`src/rtl/shift_right_seq.sv`:
```
// Multi-cycle right shifter (logical/arithmetic) retiring two bits per clock,
// with a start/busy/done handshake so the controller can stall on it.
module shift_right_seq #(
  parameter int WIDTH = 32,
  parameter int SW    = 5
) (
  input  logic             Clk,
  input  logic             Rst,
  input  logic             start,
  input  logic [WIDTH-1:0] in,
  input  logic [SW-1:0]    shamt,
  input  logic             arith,
  output logic [WIDTH-1:0] out,
  output logic             busy,
  output logic             done
);

  typedef enum logic [1:0] {
    IDLE  = 2'd0,
    SHIFT = 2'd1,
    DONE  = 2'd2
  } state_t;

  state_t            state, state_nxt;
  logic [WIDTH-1:0]  work;
  logic [SW-1:0]     cnt;
  logic [SW-1:0]     cnt_nxt;
  logic              fill;

  function automatic logic [WIDTH-1:0] shr2(input logic [WIDTH-1:0] v, input logic f);
    return {f, f, v[WIDTH-1:2]};
  endfunction

  function automatic logic [WIDTH-1:0] shr1(input logic [WIDTH-1:0] v, input logic f);
    return {f, v[WIDTH-1:1]};
  endfunction

  // Remaining amount after this SHIFT step; a final odd bit collapses to zero.
  always_comb begin
    cnt_nxt = '0;
    if (cnt >= SW'(2))
      cnt_nxt = cnt - SW'(2);
  end

  always_comb begin
    state_nxt = state;
    case (state)
      IDLE: begin
        if (start)
          state_nxt = (shamt == '0) ? DONE : SHIFT;
      end
      SHIFT: begin
        if (cnt_nxt == '0)
          state_nxt = DONE;
      end
      DONE:    state_nxt = IDLE;
      default: state_nxt = IDLE;
    endcase
  end

  always_ff @(posedge Clk or negedge Rst) begin
    if (!Rst)
      state <= IDLE;
    else
      state <= state_nxt;
  end

  // Datapath: capture on the accepting edge, then shift by 2 (or 1 for the odd tail).
  always_ff @(posedge Clk or negedge Rst) begin
    if (!Rst) begin
      work <= '0;
      cnt  <= '0;
      fill <= 1'b0;
    end else begin
      case (state)
        IDLE: begin
          if (start) begin
            work <= in;
            cnt  <= shamt;
            fill <= arith & in[WIDTH-1];
          end
        end
        SHIFT: begin
          if (cnt >= SW'(2))
            work <= shr2(work, fill);
          else
            work <= shr1(work, fill);
          cnt <= cnt_nxt;
        end
        default: ;
      endcase
    end
  end

  assign out  = work;
  assign busy = (state != IDLE);
  assign done = (state == DONE);

endmodule
```
`config.mk`:
```
export PLATFORM = asap7
export DESIGN_NAME = shift_right_seq
export DESIGN_NICKNAME = d
export VERILOG_FILES = /design/src/rtl/shift_right_seq.sv
export SDC_FILE = /design/constraint.sdc
export NUM_CORES = 1
export LEC_CHECK = 0
export BUFFER_PORTS_ARGS = -buffer_cell BUFx4_ASAP7_75t_R
export CORE_MARGIN = 2
export CORE_UTILIZATION = 50
export CORNER = BC
export DETAILED_ROUTE_END_ITERATION = 10
export GPL_TIMING_DRIVEN = 0
export PLACE_DENSITY = 0.76
export SKIP_LAST_GASP = 1
export SLEW_MARGIN = 5
export SYNTH_ARGS = -nofsm -noshare
export SYNTH_HDL_FRONTEND = slang
export SYNTH_SLANG_ARGS = --single-unit
```
`constraint.sdc`:
```
# times in ps, capacitances in fF
create_clock -name Clk -period 147 [get_ports Clk]
set_input_delay 14.7 -clock Clk [delete_from_list [all_inputs] [get_ports Clk]]
set_output_delay 14.7 -clock Clk [all_outputs]
set_load 1 [all_outputs]
```
# Word-level counts from Yosys, hierarchy flattened
# Cells that the tools add are included.
# W data, S select, Z words.
[op_classes]
n_shift = 0
n_eq_ne = 4
magnitude_cmp = 1
n_reduce_logical = 8
n_bitwise = 1
mux = 10
multipliers = 0
div_mod_pow = 0
addsub = 1
[ops]
columns = ["op", "n"]
rows = [
  ["$pmux W32 S2", 1],
  ["$mux W32", 1],
  ["$mux W31", 1],
  ["$logic_not A5 Y1", 2],
  ["$mux W5", 2],
  ["$pmux W5 S2", 1],
  ["$mux W2", 3],
  ["$reduce_and A2 Y1", 3],
  ["$ge A5 B2 Y1 const B", 1],
  ["$sub A5 B2 Y5 const B", 1],
  ["$ne A2 B2 Y1 const B", 2],
  ["$pmux W2 S2", 1],
  ["$reduce_bool A2 Y1", 2],
  ["$eq A2 B1 Y1 const B", 1],
  ["$eq A2 B2 Y1 const B", 1],
  ["$logic_not A2 Y1", 1],
  ["$and A1 B1 Y1", 1],
]
[word_totals]
in_bits = 41
ramBits = 0
latch_bits = 0
memories = 0
ff_bits = 40
mem_bits_ro = 0
wordCells = 29
output_inout_bits = 34

# Logic depth before layout (Yosys ltp)
# Gate-level depths: netlist of the first run.
[logic_depth]
word_depth = 5
depth_mapped = 6

# Worst setup path before layout of the first run
# OpenSTA, ideal clock, no wires.
[synth_timing]
path_kind = "register -> register"
startpoint = "register cnt[1]"
endpoint = "register work[12], in the netlist out[12]"
required_time_ps = 131.5
stages_incl_launch_ff = 6
period_less_slack_ps = 163.0
n_path_buf = 1
setup_slack_ps = -16.0
arrival_time_ps = 147.4
path_cell_list = "DFFASRHQNx1 AND3x2 NAND2x1 BUFx3 OA21x2 AOI22x1"
[synth_between]
elab_chain_len = 3
[synth_rtl]
columns = ["item", "line_no", "source"]
rows = [
  ["start, declared", "26", "logic [SW-1:0] cnt;"],
  ["start signal, assigned", "79", "cnt <= shamt;"],
  ["start signal, assigned", "88", "cnt <= cnt_nxt;"],
  ["$ge A5 B2 Y1", "84", "if (cnt >= SW'(2))"],
  ["$mux W31", "84", ""],
  ["$pmux W32 S2", "75", "case (state)"],
  ["end signal, assigned", "78", "work <= in;"],
  ["end signal, assigned", "85", "work <= shr2(work, fill);"],
  ["end signal, assigned", "87", "work <= shr1(work, fill);"],
  ["end, declared", "25", "logic [WIDTH-1:0] work;"],
]
# Every way passes these cells.
# A chain may end at the register's enable or synchronous reset.

# Worst setup path in the final report of the first run
[layout_timing]
startpoint = "register state[1]"
endpoint = "register work[16], in the netlist out[16]"
[layout_between]
elab_chain_len = 3
word_cells_on_any_way = 6
classes_between = "eq/ne: 2; mux: 1; reduce/logical: 3"
[layout_rtl]
columns = ["item", "line_no", "source"]
rows = [
  ["start, declared", "24", "state_t state, state_nxt;"],
  ["start signal, assigned", "65", "state <= state_nxt;"],
  ["$eq A2 B1 Y1 / $logic_not A2 Y1 (equally long branches)", "75", ""],
  ["$reduce_bool A2 Y1 (no line) / $ne A2 B2 Y1 (equally long branches)", "--", ""],
  ["$reduce_and A2 Y1 (no line)", "--", ""],
]
# Parallel ways exist; a longest one is shown, timed or not.

==> results of run 1 <==
-- worst min-delay path, delay by kind of cell --
family	cells	cell delay [ps]
buffers and inverters	2	28
AOI/OAI and AO/OA	1	15
-- Yosys cell counts (5+ instances only) --
| cell type | count | area [sq um] |
|---|---|---|
| OA21x2 | 52 | 5.307 |
| INVx1 | 46 | 2.012 |
| DFFASRHQNx1 | 40 | 15.16 |
| OR3x1 | 25 | 2.187 |
| NOR2x1 | 24 | 2.100 |
| AOI22x1 | 23 | 3.353 |
| OR4x1 | 23 | 2.347 |
| AND2x2 | 15 | 1.312 |
| BUFx2 | 12 | 0.8748 |
| BUFx3 | 12 | 1.050 |
| AO21x1 | 11 | 0.9623 |
| AO32x1 | 10 | 1.166 |
| AOI221x1 | 8 | 1.633 |
| NAND2x1 | 5 | 0.4374 |
-- report_power, final --
group / total, mW / internal, mW / switching (mW)
Sequential: 1.01 / 0.748 / 0.264
Clock: 0.239 / 0.107 / 0.132
Combinational: 3.29 / 1.89 / 1.40
-- per-layer routing --
layer / wire, um / up-vias
M1: - / 1477
M2: 409 / 2138
M3: 605 / 264
M4: 125 / 60
M5: 60 / 2
M6: 0 / 0
M7: 0 / -
-- kinds of logic after synthesis --
| logic type | after synthesis |
|---|---|
| AOI/OAI and AO/OA | 113 |
| and+or+nand+nor | 100 |
| buffers and inverters | 80 |
| DFF | 40 |
| other | 1 |
-- worst paths after layout --
check	startpoint	to	slack, ps	depth (start not counted)
max in group asynchronous	Rst	out[24]$_DFFE_PN0P_	75	5
worst max register to register	state[1]$_DFFE_PN0P_	out[16]$_DFFE_PN0P_	-35	7
min in group asynchronous	Rst	out[7]$_DFFE_PN0P_	9	4
worst max-delay path	state[1]$_DFFE_PN0P_	out[16]$_DFFE_PN0P_	-35	7
worst min register to register	fill$_DFFE_PN0P_	fill$_DFFE_PN0P_	43	1
worst min-delay path	shamt[4]	cnt[4]$_DFFE_PN0P_	2	3
-- registers in the layout (all words and copies together), names as in the netlist --
| signal | count |
|---|---|
| fill | 1 |
| state | 2 |
| cnt | 5 |
| out | 32 |
-- final cells by class --
| cell class | instances | share of cell area |
|---|---|---|
| multi-input cells | 213 | 0.3801 |
| flip-flops and latches | 40 | 0.2424 |
| repair buffers | 123 | 0.2007 |
| plain buffers | 32 | 0.07248 |
| inverters | 48 | 0.03426 |
| well taps | 66 | 0.03076 |
| tie cells | 40 | 0.02797 |
| clock buffers | 7 | 0.01142 |
-- stage by stage --
step           total power, mW  setup TNS (ps)  hold WS [ps]
5_1_grt                  4.697           -1281       -0.1268
3_3_place_gp             3.704          -926.6         29.80
6_report                 4.537           -1090         1.944
4_1_cts                  4.397          -923.6         1.460
2_1_floorplan            3.125          -409.8        -2.204
3_5_place_dp             3.726          -955.0         30.11
-- what timing repair did --
action                                 4_1_cts  5_1_grt
gates resized for setup                     48        7
pin swaps                                    2        3
hold buffers                                 8        1
cloned                                       3        1
setup endpoints to repair                   42       47
endpoints found under the hold margin       43        1
setup buffers                               23       13
==> results_dict.tcl, run 1 <==
set metrics [dict create \
    initial_core_util 0.5264 \
    crit_required_ps 173 \
    period_minus_slack_ps 181.6 \
    fill_cells 391 \
    grt_pass1_vias 3740 \
    ctsHtreeMaxLevel 2 \
    drive_above_1_share 0.4732 \
    crit_family "buffers and inverters" \
    die_h_um 13.28 \
    dp_hpwl_um 817.5 \
    die-area_sq_um 176.3 \
    seq_area_frac_synth 0.3522 \
    synth-compound-area-share 0.3153 \
    start_kind "flip-flop" \
    synth_top_flop_cell "DFFASRHQNx1" \
    io_pins 75 \
    slew-limit-headroom 0.6831 \
    cts_sinks 40 \
    syn-cell-area_sq_um 43.06 \
    gp_congestion 0.5602 \
    final_nets 544 \
    finalMaxSlewViolations 0 \
    skew_ps 4.532 \
    drc 0 \
    vias 3941 \
    syn2layout_area_growth_pct 45.31 \
    cts_root_buf "BUFx2" \
    syn_avg_cell_area_sq_um 0.1289 \
    final_cell_mix "BUFx4, OA21x2, INVx1" \
    fin_crit_sh 1.235 \
    critPathMostFrequentCell "BUFx6f" \
    dpl_worst_slack_ps -29.17 \
    drv_cap 0 \
    use_m4 0.02704 \
    register_area_sq_um 15.16 \
    wl_per_cell_um 2.111 \
    hold_viol 0 \
    arrival_ps 208 \
    status "finished, violations left" \
    p_per_area_nw_per_um2 72510 \
    yosysUniqueCellTypes 29 \
    dp.cells 513 \
    gr-max-usage-layer "M2" \
    worst_pin_slew_ps 101.4 \
    synth_comb_area_leader "compound AO/OA/AOI/OAI gates" \
    drtPass1Iterations 4 \
    fmax_mhz 5508 \
    synth-seq-cells 40 \
    path_max_fanout 10 \
    violations "negative setup slack" \
    rsz0062_at_grt "true" \
    cts_buffers 5 \
    synth_warnings 1 \
    final_cells 569 \
    multi_input_area_sq_um 23.78 \
    die_w_um 13.28 \
    final_common_cell "BUFx4" \
    viasPerCell 6.926 \
    setup_viol 41 \
    critPathKind "reg2reg" \
    slowest_stage "DFFASRHQNx1" \
    hp-class "in2reg" \
    synth-xor-area-share 0 \
    post-route-cell-area_sq_um 62.56 \
    synthSimpleGateAreaFrac 0.2130 \
    grt_max_degree 30 \
    track_usage 0.07944 \
    drt_iter0_markers 76 \
    place_area_sq_um 54.94 \
    finalWirelength_um 1201 \
    syn_inst 334 \
    path_buf_inv 4 \
    synthAdderAreaFrac 0 \
    crit_chain "INVx2 -> BUFx6f -> BUFx4f -> BUFx6f -> OR4x1 -> OA21x2 -> AOI22x1" \
    clockBufferDepth 2 \
    ir_drop_mv 18.61 \
    async_reset_ff_frac 1.000 \
    endpoint_kind "flip-flop" \
    grt.overflow.total 0 \
    cpPeakStageDelay_ps 50 \
    layout_setup_ws_ps -34.55 \
    core.rowCount 33 \
    cts_tree "built" \
    p_leak_nw 37.33 \
    coreArea_sq_um 81.79 \
    drtAntennaViolNets 0 \
    portBuffers 74 \
    clk_latency_ps 40 \
    use_m3 0.1615 \
    antenna_cells 0 \
    fin_util 0.7649 \
    clk_pin_slew_ps 27 \
    m2_usage 0.1701 \
    grt_pass1_wl_um 1874 \
]
Power figures use the tool's default switching activity.
==> run 2, diff against run 1 <==
MAX_ROUTING_LAYER = M5   (was unset)
==> results_dict.tcl, run 2 (synthesized netlist as in run 1, its figures left out) <==
set metrics [dict create \
    drtPass1Iterations 4 \
    die_w_um 13.28 \
    track_usage 0.1032 \
    grt_pass1_vias 3761 \
    p_leak_nw 37.33 \
    finalWirelength_um 1195 \
    wl_per_cell_um 2.100 \
    portBuffers 74 \
    power.total_mw 4.537 \
    r2r_end "out[17]$_DFFE_PN0P_" \
    grt_pass1_wl_um 1861 \
    drive_above_1_share 0.4732 \
    vias 3923 \
    cts_sinks 40 \
    final_nets 544 \
    viasPerCell 6.895 \
    drt_iter0_markers 75 \
    slew-limit-headroom 0.6743 \
    arrival_ps 208 \
    ir_drop_mv 18.60 \
    coreArea_sq_um 81.79 \
    dp_hpwl_um 817.5 \
    hp-class "in2reg" \
    hold_depth 3 \
    largest_reg_flops 32 \
    antenna_cells 0 \
    die-area_sq_um 176.3 \
    cts_buffers 5 \
    r2r_cells 7 \
    path_max_fanout 10 \
    final_common_cell "BUFx4" \
    core.rowCount 33 \
    status "finished, violations left" \
    clk_pin_slew_ps 27 \
    drc 0 \
    hold_end "cnt[4]$_DFFE_PN0P_" \
    rsz0062_at_grt "true" \
    dpl_worst_slack_ps -29.22 \
    hold_viol 0 \
    gp_congestion 0.6200 \
    critPathKind "reg2reg" \
    crit_required_ps 173 \
    endpoint_kind "flip-flop" \
    grt_max_degree 30 \
    r2r_slack_ps -36 \
    layout_setup_ws_ps -35.82 \
    cts_tree "built" \
    skew_ps 4.578 \
    syn2layout_area_growth_pct 45.31 \
    clk_latency_ps 40 \
    initial_core_util 0.5264 \
    setup_viol 41 \
    hp-start "shamt[4]" \
    final_cell_mix "BUFx4, OA21x2, INVx1" \
    clockBufferDepth 2 \
    rr_startpoint "state[1]$_DFFE_PN0P_" \
    start_kind "flip-flop" \
    drv_cap 0 \
    p_per_area_nw_per_um2 72510 \
    fin_crit_sh 1.244 \
    die_h_um 13.28 \
    violations "negative setup slack" \
    drtAntennaViolNets 0 \
    io_pins 75 \
    fmax_mhz 5470 \
    ctsHtreeMaxLevel 2 \
    grt.overflow.total 0 \
    finalMaxSlewViolations 0 \
    period_minus_slack_ps 182.8 \
    worst_pin_slew_ps 104.2 \
    cts_root_buf "BUFx2" \
]
run 2: worst max path at each step:
stage	cells after the start	startpoint	endpoint	slack, ps
finish	7	state[1]$_DFFE_PN0P_	out[17]$_DFFE_PN0P_	-36
global route	7	state[1]$_DFFE_PN0P_	out[16]$_DFFE_PN0P_	-41
CTS	6	state[1]$_DFFE_PN0P_	done	-31
detailed placement	5	cnt[3]$_DFFE_PN0P_	out[12]$_DFFE_PN0P_	-29
global placement	5	cnt[1]$_DFFE_PN0P_	out[21]$_DFFE_PN0P_	-29
floorplan	5	cnt[4]$_DFFE_PN0P_	out[7]$_DFFE_PN0P_	-14
run 2: area by class of cell:
cell class                 instances  area (sq um)
buffer                            32         4.534
clock buffer                       7        0.7144
fill                             394         19.23
inverter                          48         2.143
multi-input combinational        213         23.78
sequential                        40         15.16
tap                               66         1.925
tie                               40         1.750
timing repair buffer             123         12.55
run 2: report_power, final:
group / internal (mW) / switching (mW)
clock network: 0.107 / 0.132
registers: 0.748 / 0.266
logic: 1.89 / 1.40
run 2: through the flow:
step	utilization	std cells	hold WS, ps	setup TNS, ps	area [sq um]
floorplan	-	373	-2.204	-409.8	45.46
global placement	0.6717	513	29.83	-928.6	54.94
detailed placement	0.6717	513	30.14	-957.4	54.94
CTS	0.7453	554	1.454	-926.1	60.96
global route	0.7649	569	0.2842	-1319	62.56
finish	0.7649	569	1.939	-1127	62.56
run 2: repair_timing:
| action | CTS | global route |
|---|---|---|
| endpoints found under the hold margin | 43 | 1 |
| gates cloned | 3 | 1 |
| setup buffers | 23 | 13 |
| hold buffers | 8 | 1 |
| pin swaps | 2 | 3 |
| setup endpoints to repair | 42 | 47 |
| resized for setup | 48 | 7 |
run 2: critical path, cell delays in order, from the launching register on:
cell         delay, ps
DFFASRHQNx1         51
INVx2               10
BUFx6f              15
BUFx4f              18
BUFx6f              18
OR4x1               27
OA21x2              14
AOI22x1             10
run 2: metal layers:
metal | up-vias | wire length, um | global-route usage | share of wire
M4 | 52 | 130 | 0.02859 | 0.11
M3 | 268 | 588 | 0.1571 | 0.49
M1 | 1477 | - | - | -
M6 | 0 | 0 | - | 0
M5 | 0 | 70 | 0.03448 | 0.059
M2 | 2126 | 405 | 0.1669 | 0.34
M7 | - | 0 | - | 0
==> run 3, diff against run 2 <==
CORE_UTILIZATION = 55   (was 50)
PLACE_DENSITY = 0.8   (was 0.76)
clock period = 195 ps   (was 147 ps; I/O delays follow)
==> results_dict.tcl, run 3 (synthesized netlist as in run 1, its figures left out) <==
set metrics [dict create \
    status "completed" \
    p_leak_nw 29.63 \
    m4WireLength_um 119 \
    setup_viol 0 \
    grt_max_degree 41 \
    coreArea_sq_um 75.58 \
    start_kind "flip-flop" \
    drv_cap 0 \
    cts_sinks 40 \
    drtAntennaViolNets 0 \
    final_nets 499 \
    switching_share 0.4210 \
    viasPerCell 6.954 \
    grt_pass1_vias 3345 \
    rsz0062_at_grt "false" \
    p_switching_mw 1.230 \
    clk_pin_slew_ps 31 \
    seqPwrFrac 0.268 \
    slew-limit-headroom 0.7246 \
    crit_required_ps 222 \
    hp-class "in2reg" \
    core.rowCount 32 \
    portBuffers 74 \
    intPower_mw 1.691 \
    hold_depth 3 \
    drc 0 \
    cp_num_cells 5 \
    initial_core_util 0.5696 \
    worst_pin_slew_ps 88.12 \
    path_buf_inv 1 \
    dpl_worst_slack_ps 2.224 \
    drive_above_1_share 0.4139 \
    gp_congestion 0.6406 \
    dp_hpwl_um 806.9 \
    slowest_stage "DFFASRHQNx1" \
    post-route-cell-area_sq_um 55.26 \
    drtPass1Iterations 3 \
    die-area_sq_um 165.0 \
    wl_m3_um 510 \
    vias 3637 \
    grt.overflow.total 0 \
    hold_viol 0 \
    arrival_ps 214 \
    skew_ps 4.854 \
    crit_family "flip-flops" \
    critPathKind "reg2reg" \
    ctsHtreeMaxLevel 2 \
    syn2layout_area_growth_pct 28.34 \
    cts_root_buf "BUFx2" \
    cpPeakStageDelay_ps 60 \
    finalWirelength_um 1049 \
    p_per_area_nw_per_um2 52850 \
    final_common_cell "BUFx4" \
    clockBufferDepth 2 \
    drt_iter0_markers 151 \
    endpoint_kind "flip-flop" \
    grt_pass1_wl_um 1666 \
    antenna_cells 0 \
    r2r_cells 5 \
    layout_setup_ws_ps 7.645 \
    path_max_fanout 10 \
    final_cell_mix "BUFx4, OA21x2, INVx1" \
    ir_drop_mv 11.78 \
    clock_power_share 0.064 \
    fin_crit_sh 0.9608 \
    place_area_sq_um 54.18 \
    clk_latency_ps 41 \
    track_usage 0.09944 \
    wl_per_cell_um 2.006 \
    cts_tree "built" \
    combPwrFrac 0.668 \
    cts_buffers 5 \
    die_w_um 12.85 \
    io_pins 75 \
    m2_length_um 358 \
    largest_reg_flops 32 \
    fmax_mhz 5337 \
    period_minus_slack_ps 187.4 \
    crit_chain "AND3x2 -> NAND2x1 -> BUFx3 -> OA21x2 -> AOI22x1" \
    finalMaxSlewViolations 0 \
    die_h_um 12.85 \
    fin_tns_setup_ps 0 \
]
==> run 3: worst paths after layout <==
kind | to | start | slack, ps
max reg2reg | out[13]$_DFFE_PN0P_ | cnt[1]$_DFFE_PN0P_ | 8
min in group asynchronous | out[2]$_DFFE_PN0P_ | Rst | 7
min reg2reg | fill$_DFFE_PN0P_ | fill$_DFFE_PN0P_ | 43
max | out[13]$_DFFE_PN0P_ | cnt[1]$_DFFE_PN0P_ | 8
max in group asynchronous | cnt[2]$_DFFE_PN0P_ | Rst | 159
min | cnt[4]$_DFFE_PN0P_ | shamt[4] | 6
==> run 3: metrics by stage <==
stage	util	hold WS [ps]	power, mW	instances
6_report	0.7311	5.505	2.921	523
5_1_grt	0.7311	2.593	3.036	523
4_1_cts	0.7261	0.4899	2.912	519
3_5_place_dp	0.7168	35.22	2.750	511
3_3_place_gp	0.7168	34.94	2.730	511
2_1_floorplan	-	2.597	2.299	373
==> run 3: metal layers <==
| layer | vias up | GRT usage | share of wire |
|---|---|---|---|
| M1 | 1388 | - | - |
| M2 | 1942 | 0.1726 | 0.34 |
| M3 | 252 | 0.1489 | 0.49 |
| M4 | 55 | 0.02356 | 0.11 |
| M5 | 0 | 0.02709 | 0.057 |
| M6 | 0 | - | 0 |
| M7 | - | - | 0 |
==> run 3: cell type report <==
class                   count  area (sq um)
inverters                  48         2.129
tie cells                  40         1.750
repair buffers             82         8.165
well taps                  64         1.866
clock buffers               6        0.5978
fillers                   432         20.32
clock inverters             2        0.1604
plain buffers              28         2.683
multi-input cells         213         22.74
flip-flops and latches     40         15.16
==> run 3: worst min-delay path, stage by stage <==
cell    delay (ps)
BUFx2           10
BUFx4           17
AO21x1          15
==> run 3: power groups by stage <==
stage	clock [mW]	sequential, mW	combinational, mW
after floorplan	0	0.760	1.54
after global placement	0	0.792	1.94
after detailed placement	0	0.796	1.95
after CTS	0.189	0.781	1.94
after global routing	0.198	0.796	2.04
final	0.187	0.782	1.95
==> run 3: timing repair <==
item | CTS | global route
hold buffers | 3 | 3
setup buffers | 1 | 1
hold endpoints to repair | 42 | 15
endpoints found under the setup margin | 2 | 6
resized for setup | 0 | 2
